<file path="src/rtl/sccb_cfg_sequencer_if.sv">
// Handshake bundle between the OV7670 register-load sequencer and the SCCB master side.
// The master modport belongs to the sequencer; the slave modport belongs to the SCCB master/status consumer.
interface sccb_cfg_sequencer_if;
  logic       start;
  logic       complete;
  logic [7:0] addr_out;
  logic [7:0] data_out;
  logic       write3_rq;
  logic       busy;
  logic       done;
  logic       error;
  logic [3:0] index;
  logic [2:0] dbg_state;

  // write3_rq is a level request: addr_out/data_out are valid and held while it is
  // high, and the request is accepted when complete is seen high in the same cycle.
  modport master (
    input  start, complete,
    output addr_out, data_out, write3_rq, busy, done, error, index, dbg_state
  );

  modport slave (
    output start, complete,
    input  addr_out, data_out, write3_rq, busy, done, error, index, dbg_state
  );
endinterface

</file>
<file path="src/rtl/sccb_cfg_sequencer.sv">
// Walks a fixed OV7670 (register, value) table and issues one SCCB 3-phase write per entry.
// Optional macro SCCB_CFG_QVGA_EN inserts the three QVGA scaling entries before the terminator.
module sccb_cfg_sequencer #(
  parameter logic [15:0] RESET_WAIT = 16'd2000,
  parameter logic [7:0]  GAP_CYCLES = 8'd16,
  parameter logic [15:0] TIMEOUT    = 16'd65535
) (
  input logic                   Clk,
  input logic                   Reset,
  sccb_cfg_sequencer_if.master  bus
);

  typedef enum logic [2:0] {
    S_IDLE, S_ISSUE, S_WAIT_ACK, S_WAIT_REL, S_GAP, S_RST_WAIT, S_DONE, S_ERR
  } state_t;

  state_t      r_state;
  logic [15:0] r_cnt;
  logic [3:0]  r_index;
  logic [7:0]  r_addr;
  logic [7:0]  r_data;
  logic        r_rq;
  logic        r_busy;
  logic        r_done;
  logic        r_error;

  function automatic logic [15:0] table_entry(input logic [3:0] idx);
    case (idx)
      4'd0:    table_entry = 16'h1280;
      4'd1:    table_entry = 16'h1204;
      4'd2:    table_entry = 16'h40D0;
      4'd3:    table_entry = 16'h8C00;
      4'd4:    table_entry = 16'h3A04;
      4'd5:    table_entry = 16'h1101;
`ifdef SCCB_CFG_QVGA_EN
      4'd6:    table_entry = 16'h0C04;
      4'd7:    table_entry = 16'h3E19;
      4'd8:    table_entry = 16'h7211;
`endif
      default: table_entry = 16'hFFFF;
    endcase
  endfunction

  logic [15:0] w_entry;
  logic        w_is_term;
  logic        w_to_hit;
  logic        w_gap_hit;
  logic        w_rst_hit;
  logic        w_soft_rst;

  assign w_entry    = table_entry(r_index);
  assign w_is_term  = (w_entry == 16'hFFFF);
  // The request stays high for exactly TIMEOUT cycles (one cycle when TIMEOUT is 0).
  assign w_to_hit   = (TIMEOUT == 16'd0) || (r_cnt == (TIMEOUT - 16'd1));
  assign w_gap_hit  = (r_cnt == {8'd0, GAP_CYCLES});
  assign w_rst_hit  = (r_cnt == RESET_WAIT);
  assign w_soft_rst = ({r_addr, r_data} == 16'h1280);

  always_ff @(posedge Clk) begin
    if (Reset) begin
      r_state <= S_IDLE;
      r_cnt   <= 16'd0;
      r_index <= 4'd0;
      r_addr  <= 8'd0;
      r_data  <= 8'd0;
      r_rq    <= 1'b0;
      r_busy  <= 1'b0;
      r_done  <= 1'b0;
      r_error <= 1'b0;
    end else begin
      case (r_state)
        S_IDLE, S_DONE, S_ERR: begin
          if (bus.start) begin
            r_index <= 4'd0;
            r_done  <= 1'b0;
            r_error <= 1'b0;
            r_busy  <= 1'b1;
            r_state <= S_ISSUE;
          end
        end
        S_ISSUE: begin
          if (w_is_term) begin
            r_done  <= 1'b1;
            r_busy  <= 1'b0;
            r_state <= S_DONE;
          end else begin
            r_addr  <= w_entry[15:8];
            r_data  <= w_entry[7:0];
            r_rq    <= 1'b1;
            r_cnt   <= 16'd0;
            r_state <= S_WAIT_ACK;
          end
        end
        S_WAIT_ACK: begin
          // complete takes priority over a timeout expiring in the same cycle
          if (bus.complete) begin
            r_rq    <= 1'b0;
            r_state <= S_WAIT_REL;
          end else if (w_to_hit) begin
            r_rq    <= 1'b0;
            r_error <= 1'b1;
            r_busy  <= 1'b0;
            r_state <= S_ERR;
          end else begin
            r_cnt <= r_cnt + 16'd1;
          end
        end
        S_WAIT_REL: begin
          if (!bus.complete) begin
            r_cnt   <= 16'd0;
            r_state <= w_soft_rst ? S_RST_WAIT : S_GAP;
          end
        end
        S_GAP: begin
          if (w_gap_hit) begin
            r_index <= r_index + 4'd1;
            r_state <= S_ISSUE;
          end else begin
            r_cnt <= r_cnt + 16'd1;
          end
        end
        S_RST_WAIT: begin
          if (w_rst_hit) begin
            r_index <= r_index + 4'd1;
            r_state <= S_ISSUE;
          end else begin
            r_cnt <= r_cnt + 16'd1;
          end
        end
        default: r_state <= S_IDLE;
      endcase
    end
  end

  assign bus.addr_out  = r_addr;
  assign bus.data_out  = r_data;
  assign bus.write3_rq = r_rq;
  assign bus.busy      = r_busy;
  assign bus.done      = r_done;
  assign bus.error     = r_error;
  assign bus.index     = r_index;
  assign bus.dbg_state = r_state;

endmodule
</file>
<file path="src/flat_wrapper.sv">
// flat-port wrapper written by rule: the top's interface ports become plain ports
module sccb_cfg_sequencer_flat 
#(
  parameter logic [15:0] RESET_WAIT = 16'd2000,
  parameter logic [7:0]  GAP_CYCLES = 8'd16,
  parameter logic [15:0] TIMEOUT    = 16'd65535
)
  (Clk, Reset, bus_start, bus_complete, bus_addr_out, bus_data_out, bus_write3_rq, bus_busy, bus_done, bus_error, bus_index, bus_dbg_state);
  sccb_cfg_sequencer_if bus_i ();
  input logic Clk;
  input logic Reset;
  input wire logic [$bits(bus_i.start)-1:0] bus_start;
  input wire logic [$bits(bus_i.complete)-1:0] bus_complete;
  output wire logic [$bits(bus_i.addr_out)-1:0] bus_addr_out;
  output wire logic [$bits(bus_i.data_out)-1:0] bus_data_out;
  output wire logic [$bits(bus_i.write3_rq)-1:0] bus_write3_rq;
  output wire logic [$bits(bus_i.busy)-1:0] bus_busy;
  output wire logic [$bits(bus_i.done)-1:0] bus_done;
  output wire logic [$bits(bus_i.error)-1:0] bus_error;
  output wire logic [$bits(bus_i.index)-1:0] bus_index;
  output wire logic [$bits(bus_i.dbg_state)-1:0] bus_dbg_state;
  assign bus_i.start = bus_start;
  assign bus_i.complete = bus_complete;
  assign bus_addr_out = bus_i.addr_out;
  assign bus_data_out = bus_i.data_out;
  assign bus_write3_rq = bus_i.write3_rq;
  assign bus_busy = bus_i.busy;
  assign bus_done = bus_i.done;
  assign bus_error = bus_i.error;
  assign bus_index = bus_i.index;
  assign bus_dbg_state = bus_i.dbg_state;
  sccb_cfg_sequencer #(.RESET_WAIT(RESET_WAIT), .GAP_CYCLES(GAP_CYCLES), .TIMEOUT(TIMEOUT)) u_core (.Clk(Clk), .Reset(Reset), .bus(bus_i));
endmodule
</file>
<file path="config.mk">
export PLATFORM = ihp-sg13g2
export DESIGN_NAME = sccb_cfg_sequencer_flat
export DESIGN_NICKNAME = d
export VERILOG_FILES = /design/src/rtl/sccb_cfg_sequencer_if.sv /design/src/rtl/sccb_cfg_sequencer.sv /design/src/flat_wrapper.sv
export SDC_FILE = /design/constraint.sdc
export NUM_CORES = 1
export LEC_CHECK = 0
export BUFFER_PORTS_ARGS = -buffer_cell sg13g2_buf_1
export CAP_MARGIN = 5
export CORE_AREA = 25 25 122 125
export DETAILED_ROUTE_END_ITERATION = 12
export DIE_AREA = 0 0 147 150
export PLACE_DENSITY = 0.76
export SLEW_MARGIN = 20
export SYNTH_ARGS = -nofsm -noshare
export SYNTH_HDL_FRONTEND = slang
export SYNTH_SLANG_ARGS = --single-unit
</file>
<file path="constraint.sdc">
create_clock -name Clk -period 1.6 [get_ports Clk]
set_input_delay 0.16 -clock Clk [delete_from_list [all_inputs] [get_ports Clk]]
set_output_delay 0.16 -clock Clk [all_outputs]
set_load 0.01 [all_outputs]
</file>
==> impl_metrics.py, run 1 <==
metrics = {
    "outcome": {
        "status": "finished clean",
    },
    "route": {
        "routedWlPerCell_um": 22.4,
        "drc": 0,
        "routed_wl_um": 8560,
        "drt_iter0_drc": 163,
        "via_count": 2310,
        "viasPerCell": 6.05,
        "dr.pass1.iters": 4,
        "drtAntennaViolNets": 0,
    },
    "power_and_ir_drop": {
        "power.leakage_nw": 301,
        "power_density_mw_per_mm2": 619,
        "finalPower_mw": 3.01,
        "ir_worst_vdd_v": 0.00410,
    },
    "floorplan": {
        "rows": 26,
        "die_h_um": 150,
        "io-pin-count": 31,
        "initial_core_util": 0.430,
        "core-area_mm2": 0.00948,
        "tapCellCount": 0,
        "dieArea_mm2": 0.0221,
        "die-width_um": 147,
    },
    "timing": {
        "min_period_ns": 1.54,
        "hold_slack_ns": 0.192,
        "hold_viol": 0,
        "tightestPinTransition_ns": 0.387,
        "fmax_mhz": 651,
        "setup_viol": 0,
        "drv_fanout": 0,
        "rsz0062_at_grt": "yes",
        "maxSlewHeadroom": 0.846,
        "fin_crit_sh": 0.960,
        "skew_ns": 0.00762,
        "drv_slew": 0,
    },
    "layout": {
        "instances_no_fill": 382,
        "fin_nets": 385,
        "area_growth_pct": 19.5,
        "n_fill_cell": 567,
        "layout_common_cells": "buf_1, a21oi_1, dfrbpq_1, tiehi, nor2_1",
        "n_antenna_cell": 0,
        "final_layout_size_suffix_gt1_frac": 0.0524,
        "final_common_cell": "buf_1",
        "fin_area_mm2": 0.00487,
    },
    "yosys": {
        "postSynthCellCount": 280,
        "synth_comb_area_leader": "simple AND/OR/NAND/NOR gates",
        "syn_area_mm2": 0.00408,
        "synth_top_area_frac": 0.445,
        "ys_warn_count": 1,
        "ys_types": 31,
        "synthTopCellsByArea": "dfrbpq_1, a21oi_1, nor2_1, o21ai_1, nand3b_1",
        "synth.avg_cell_area_um2": 14.6,
        "yosysTopAreaCell": "dfrbpq_1",
        "synth-xor-area-share": 0.00356,
        "synth_simple_gate_area_frac": 0.290,
        "synth_compound_area_frac": 0.180,
        "ys_seq_elements": 37,
        "synthMuxAreaShare": 0.00935,
        "synth-seq-area-share": 0.445,
    },
    "grt": {
        "grt_pass1_wl_um": 13400,
        "antenna_found_initial": 0,
        "grt_usage": 0.0543,
        "grt_pass1_vias": 2261,
        "grt_max_degree": 9,
        "grt_overflow_total": 0,
    },
    "worst_setup_path": {
        "start_kind": "flip-flop",
        "critical_path_required_ns": 1.68,
        "end_kind": "flip-flop",
        "crit_type": "reg2reg",
        "worstPathMaxFanout": 4,
        "crit_top_cell": "a221oi_1",
        "crit_slowest_cell": "a221oi_1",
        "cpPeakStageDelay_ns": 0.31,
        "arrival_ns": 1.61,
        "path_delay_family": "compound AO/OA/AOI/OAI gates",
        "crit_chain": "nor4_2 > nand4_1 > a221oi_1 > o21ai_1 > nand3b_1 > a221oi_1",
        "path_buf_inv": 0,
    },
    "placed_design": {
        "port_buffers": 30,
        "routabilityCongestion": 0.501,
        "placedInstanceArea_mm2": 0.00464,
        "placed_cells_incl_taps": 364,
        "place.detailed.hpwl_um": 6560,
    },
    "clock_tree": {
        "cts_tree": "built",
        "cts_sinks": 37,
        "clockBufferDepth": 2,
        "clk_latency_ns": 0.23,
        "clock-root-buffer": "buf_4",
        "h-tree-depth": 3,
        "cts_made_buffers": 9,
        "path_clk_slew_ns": 0.05,
    },
    "hold_path": {
        "hold_path.class": "in2reg",
    },
    "job": {
        "drv_cap": 0,
    },
}
-- power by group --
part | internal (mW) | switching, mW
combinational | 0.427 | 0.694
sequential | 1.41 | 0.0500
clock | 0.212 | 0.224
-- cells by family after synthesis --
family,Yosys count
XOR/XNOR,1
multiplexers,2
AND/OR/NAND/NOR,126
other,1
buffers and inverters,37
AO/OA/AOI/OAI,76
flip-flops,37
-- per-layer routing --
layer   track usage  wire length [um]
Metal5            0                24
Metal4            0               562
Metal3       0.0841              3800
Metal2        0.141              4160
-- cell type report --
class / instances / area [um2] / area share
Clock buffer: 9 / 131 / 0.0268
Clock inverter: 3 / 16.3 / 0.00335
Inverter: 16 / 87.1 / 0.0179
Multi-Input combinational cell: 205 / 2000 / 0.411
Timing Repair Buffer: 75 / 552 / 0.113
Tie cell: 37 / 269 / 0.0552
Sequential cell: 37 / 1810 / 0.372
-- what timing repair did --
item	4_1_cts	5_1_grt
hold buffers	0	0
setup endpoints to repair	1	15
pin swaps	0	5
gates resized for setup	1	5
cloned	0	0
hold endpoints to repair	0	0
setup buffers	0	6
-- registers in the layout (all words and copies together) (netlist names) --
signal / flops
u_core.bus.addr_out: 5
u_core.bus.busy: 1
u_core.bus.data_out: 5
u_core.bus.dbg_state: 3
u_core.bus.done: 1
u_core.bus.error: 1
u_core.bus.index: 4
u_core.bus.write3_rq: 1
u_core.r_cnt: 16
-- stage by stage --
step	utilization	setup slack, ns	setup TNS [ns]
after floorplan	-	0.226	0
after global placement	0.490	0.111	0
after detailed placement	0.490	-0.00779	-0.00779
after CTS	0.505	0.0176	0
after global routing	0.513	-0.0215	-0.0617
final	0.513	0.0639	0
-- worst register-to-register path, stage by stage, from the launching register on --
cell,delay [ns]
dfrbpq_1,0.20
nor4_2,0.16
nand4_1,0.28
a221oi_1,0.31
o21ai_1,0.11
nand3b_1,0.15
a221oi_1,0.19
-- Yosys cell counts (all sizes together) --
cell type  count
a21o           1
a21oi         39
a221oi         7
a22oi          2
and2           3
and3           3
and4           1
buf           21
dfrbpq        37
inv           16
mux2           2
nand2         13
nand2b        10
nand3         11
nand3b         9
nand4          9
nor2          34
nor2b          5
nor3           8
nor4          11
o21ai         27
or2            3
or3            3
or4            3
tiehi          1
xnor2          1
-- path summary, 6_finish.rpt --
kind | start | to | slack, ns | cells after the start
max | u_core.r_cnt[0] | u_core.bus.dbg_state[0] | 0.06 | 6
min | Reset | u_core.bus.dbg_state[2] | 0.19 | 2
max reg2reg | u_core.r_cnt[0] | u_core.bus.dbg_state[0] | 0.06 | 6
min reg2reg | u_core.bus.error | u_core.bus.error | 0.31 | 2
No activity file was read; power rests on OpenSTA's default activity.
==> inputs of run 2 (changes only) <==
--- a/config.mk
+++ b/config.mk
@@ -8,9 +8,11 @@
 export BUFFER_PORTS_ARGS = -buffer_cell sg13g2_buf_1
 export CAP_MARGIN = 5
 export CORE_AREA = 25 25 122 125
+export CTS_BUF_LIST = sg13g2_buf_8
 export DETAILED_ROUTE_END_ITERATION = 12
 export DIE_AREA = 0 0 147 150
 export PLACE_DENSITY = 0.76
+export RECOVER_POWER = 25
 export SLEW_MARGIN = 20
 export SYNTH_ARGS = -nofsm -noshare
 export SYNTH_HDL_FRONTEND = slang
==> impl_metrics.py, run 2 (synthesized netlist as in run 1, its figures left out) <==
metrics = {
    "route": {
        "drt_iter0_drc": 148,
        "routed-wl-metal4_um": 387,
        "dr.pass1.iters": 4,
        "dr_wl_metal3_um": 3750,
        "routed_wl_um": 8450,
        "routedWlPerCell_um": 22.1,
        "viasPerCell": 5.96,
        "metal2_length_um": 4310,
        "drc": 0,
        "via_count": 2276,
        "drtAntennaViolNets": 0,
    },
    "timing": {
        "min_period_ns": 1.51,
        "drv_slew": 0,
        "skew_ns": 0.00388,
        "maxSlewHeadroom": 0.845,
        "hold_slack_ns": 0.246,
        "drv_fanout": 0,
        "finalWorstSetupSlack_ns": 0.0912,
        "fmax_mhz": 663,
        "setup_viol": 0,
        "tightestPinTransition_ns": 0.389,
        "hold_viol": 0,
        "fin_crit_sh": 0.943,
    },
    "grt": {
        "grt_pass1_vias": 2259,
        "grt_overflow_total": 0,
        "grtUsagemetal2": 0.135,
        "metal3_usage": 0.0836,
        "grt.busiest_layer": "Metal2",
        "grt_max_degree": 9,
        "use_metal4": 0,
        "grt_usage": 0.0531,
        "antenna_found_initial": 0,
        "grt_pass1_wl_um": 13300,
    },
    "worst_setup_path": {
        "crit_chain": "nand3_1 > or4_1 > nor3_1 > a21oi_1 > or2_1 > a21oi_1",
        "crit_type": "reg2reg",
        "path_buf_inv": 0,
        "crit_slowest_cell": "or4_1",
        "end_kind": "flip-flop",
        "cpPeakStageDelay_ns": 0.29,
        "crit_top_cell": "a21oi_1",
        "worstPathMaxFanout": 6,
        "arrival_ns": 1.54,
        "path_delay_family": "simple AND/OR/NAND/NOR gates",
        "start_kind": "flip-flop",
        "critical_path_required_ns": 1.63,
    },
    "placed_design": {
        "place.detailed.hpwl_um": 6560,
        "port_buffers": 30,
        "placed_cells_incl_taps": 364,
        "routabilityCongestion": 0.501,
        "place_ws_ns": -0.00779,
    },
    "layout": {
        "n_antenna_cell": 0,
        "final_layout_size_suffix_gt1_frac": 0.0524,
        "largest_reg_flops": 16,
        "instances_no_fill": 382,
        "regMostFlops": "u_core.r_cnt",
        "final_common_cell": "buf_1",
        "area_growth_pct": 21.5,
        "layout_common_cells": "buf_1, a21oi_1, dfrbpq_1, tiehi, nor2_1",
        "utilization": 0.522,
        "n_fill_cell": 559,
        "fin_nets": 385,
    },
    "floorplan": {
        "initial_core_util": 0.430,
        "die-width_um": 147,
        "tapCellCount": 0,
        "die_h_um": 150,
        "core-area_mm2": 0.00948,
        "dieArea_mm2": 0.0221,
        "io-pin-count": 31,
        "rows": 26,
    },
    "clock_tree": {
        "clock-root-buffer": "buf_8",
        "cts_sinks": 37,
        "clk_latency_ns": 0.17,
        "cts_hold_buf": 0,
        "clockBufferDepth": 2,
        "cts_made_buffers": 9,
        "cts_tree": "built",
        "h-tree-depth": 3,
        "path_clk_slew_ns": 0.03,
    },
    "outcome": {
        "status": "finished clean",
    },
    "hold_path": {
        "hold_path.class": "in2reg",
    },
    "job": {
        "drv_cap": 0,
    },
    "power_and_ir_drop": {
        "ir_worst_vdd_v": 0.00416,
        "power.leakage_nw": 301,
        "power_density_mw_per_mm2": 657,
    },
}
[run 2: layer usage]
metal	vias up	share of wire
Metal1	1190	-
Metal2	1027	0.51
Metal3	59	0.44
Metal4	0	0.046
Metal5	-	0
[run 2: power breakdown]
group	internal [mW]	switching (mW)
Combinational	0.426	0.688
Clock	0.418	0.259
Sequential	1.41	0.0502
[run 2: per-stage QoR]
stage | setup TNS (ns) | power [mW] | cell area [um2]
finish | 0 | 3.25 | 4950
global route | -0.0415 | 3.42 | 4950
CTS | 0 | 3.19 | 4870
detailed placement | -0.00779 | 2.50 | 4640
global placement | 0 | 2.48 | 4640
floorplan | 0 | 2.22 | 4340
[run 2: final cells by class]
class,count,area [um2],area share
timing repair buffer,75,552,0.111
clock inverter,3,16.3,0.00330
multi-input combinational,205,2000,0.404
tie,37,269,0.0543
inverter,16,87.1,0.0176
clock buffer,9,212,0.0429
sequential,37,1810,0.366
[run 2: timing repair]
item,CTS,global route
pin swaps,0,4
setup endpoints to repair,1,15
gates resized for setup,1,5
setup buffers,0,6
endpoints found under the hold margin,0,0
[run 2: final timing paths]
check | cells after the start | endpoint | start | slack (ns)
min reg2reg | 2 | u_core.bus.error | u_core.bus.error | 0.30
max | 6 | u_core.bus.busy | u_core.r_cnt[10] | 0.09
min | 2 | u_core.bus.dbg_state[2] | Reset | 0.25
max reg2reg | 6 | u_core.bus.busy | u_core.r_cnt[10] | 0.09
==> inputs of run 3 (changes only) <==
--- a/config.mk
+++ b/config.mk
@@ -7,11 +7,10 @@
 export LEC_CHECK = 0
 export BUFFER_PORTS_ARGS = -buffer_cell sg13g2_buf_1
 export CAP_MARGIN = 5
-export CORE_AREA = 25 25 122 125
+export CORE_AREA = 25 25 127 120
 export CTS_BUF_LIST = sg13g2_buf_8
 export DETAILED_ROUTE_END_ITERATION = 12
-export DIE_AREA = 0 0 147 150
-export PLACE_DENSITY = 0.76
+export DIE_AREA = 0 0 152 145
 export RECOVER_POWER = 25
 export SLEW_MARGIN = 20
 export SYNTH_ARGS = -nofsm -noshare
==> impl_metrics.py, run 3 (synthesized netlist as in run 1, its figures left out) <==
metrics = {
    "outcome": {
        "status": "finished clean",
    },
    "grt": {
        "grt_pass1_vias": 2246,
        "grt_max_degree": 9,
        "grt_overflow_total": 0,
        "antenna_found_initial": 0,
        "grt_usage": 0.0519,
        "grt_pass1_wl_um": 13300,
    },
    "worst_setup_path": {
        "reg2reg_slack_ns": 0.13,
        "crit_type": "reg2reg",
        "reg2reg_depth": 7,
        "end_kind": "flip-flop",
        "start_kind": "flip-flop",
        "critPathCapture": "u_core.r_cnt[8]",
        "path_buf_inv": 1,
        "r2r-end": "u_core.r_cnt[8]",
        "crit_chain": "nand3_1 > or4_1 > nor4_2 > or3_1 > buf_2 > o21ai_1 > a21oi_1",
        "path_delay_family": "simple AND/OR/NAND/NOR gates",
        "worst-path-stages": 7,
        "critical_path_required_ns": 1.64,
        "crit_slowest_cell": "or4_1",
        "cpPeakStageDelay_ns": 0.29,
        "worstPathMaxFanout": 7,
        "arrival_ns": 1.51,
        "r2r_start": "u_core.r_cnt[8]",
        "startpoint": "u_core.r_cnt[8]",
    },
    "timing": {
        "fin_crit_sh": 0.917,
        "fmax_mhz": 682,
        "skew_ns": 0.00295,
        "maxSlewHeadroom": 0.875,
        "hold_viol": 0,
        "rsz0062_at_grt": "no",
        "min_period_ns": 1.47,
        "tightestPinTransition_ns": 0.314,
        "drv_fanout": 0,
        "setup_viol": 0,
        "drv_slew": 0,
        "fin_tns_setup_ns": 0,
        "hold_slack_ns": 0.215,
    },
    "layout": {
        "utilization": 0.538,
        "final_common_cell": "buf_1",
        "fin_nets": 383,
        "area_growth_pct": 21.2,
        "n_antenna_cell": 0,
        "largest_reg_flops": 16,
        "final_layout_size_suffix_gt1_frac": 0.0500,
        "layout_common_cells": "buf_1, a21oi_1, dfrbpq_1, tiehi, nor2_1",
        "regMostFlops": "u_core.r_cnt",
    },
    "route": {
        "dr_wl_metal3_um": 4070,
        "drc": 0,
        "routed_wl_um": 8270,
        "routed-wl-metal4_um": 128,
        "via_count": 2224,
        "viasPerCell": 5.85,
        "routedWlPerCell_um": 21.8,
        "drt_iter0_drc": 151,
        "metal2_length_um": 4060,
        "drtAntennaViolNets": 0,
        "dr.pass1.iters": 4,
    },
    "floorplan": {
        "die_h_um": 145,
        "io-pin-count": 31,
        "die-width_um": 152,
        "dieArea_mm2": 0.0220,
        "initial_core_util": 0.444,
        "core-area_mm2": 0.00919,
        "tapCellCount": 0,
        "rows": 24,
    },
    "clock_tree": {
        "cts_made_buffers": 9,
        "clk_latency_ns": 0.17,
        "cts_sinks": 37,
        "h-tree-depth": 3,
        "cts_tree": "built",
        "clock-root-buffer": "buf_8",
        "path_clk_slew_ns": 0.03,
        "cts_hold_buf": 0,
        "clockBufferDepth": 2,
    },
    "placed_design": {
        "port_buffers": 30,
        "routabilityCongestion": 0.493,
        "place.detailed.hpwl_um": 6450,
    },
    "power_and_ir_drop": {
        "clock_power_share": 0.210,
        "intPower_mw": 2.22,
        "power_density_mw_per_mm2": 645,
        "power.leakage_nw": 278,
        "p_sw_mw": 0.964,
        "power_frac_seq": 0.464,
        "switching_share": 0.302,
        "comb_power_share": 0.327,
        "ir_worst_vdd_v": 0.00398,
    },
    "hold_path": {
        "hold_path.class": "in2reg",
        "hold-path-cell-count": 2,
    },
    "job": {
        "drv_cap": 0,
    },
}
[run 3: timing repair]
action                     CTS  global route
setup buffers                0             1
gates resized for setup      0             4
setup endpoints to repair    0            14
[run 3: area by class of cell]
class                      instances  area, um2
tie                               37        269
sequential                        37       1810
timing repair buffer              73        555
inverter                          16       87.1
clock buffer                       9        212
clock inverter                     3       16.3
fill                             560       4250
multi-input combinational        205       1990
[run 3: routing by layer]
metal | part of all wire | vias up | GRT usage
Metal2 | 0.49 | 1004 | 0.116
Metal4 | 0.015 | 0 | 0
Metal5 | 0 | - | 0
Metal1 | - | 1184 | -
Metal3 | 0.49 | 36 | 0.0940
[run 3: worst min path at each step]
stage	from	end	slack [ns]
after floorplan	u_core.r_cnt[11]	u_core.r_cnt[11]	0.28
after CTS	Reset	u_core.bus.index[1]	0.21
after global placement	u_core.bus.error	u_core.bus.error	0.30
after global routing	Reset	u_core.bus.index[1]	0.22
after detailed placement	u_core.bus.busy	u_core.bus.busy	0.30
final	Reset	u_core.bus.index[1]	0.22
[run 3: power groups by stage]
stage | logic, mW | clock network (mW) | registers [mW]
2_1_floorplan | 0.732 | 0 | 1.48
3_3_place_gp | 1.00 | 0 | 1.49
3_5_place_dp | 1.01 | 0 | 1.49
4_1_cts | 1.02 | 0.687 | 1.48
5_1_grt | 1.16 | 0.734 | 1.49
6_report | 1.04 | 0.669 | 1.48
[run 3: through the flow]
stage	instance area [um2]	worst slack [ns]	cells	total power, mW
2_1_floorplan	4340	0.226	316	2.22
3_3_place_gp	4670	0.134	367	2.49
3_5_place_dp	4670	0.0942	367	2.50
4_1_cts	4900	0.0776	379	3.19
5_1_grt	4940	0.00463	380	3.39
6_report	4940	0.134	380	3.19
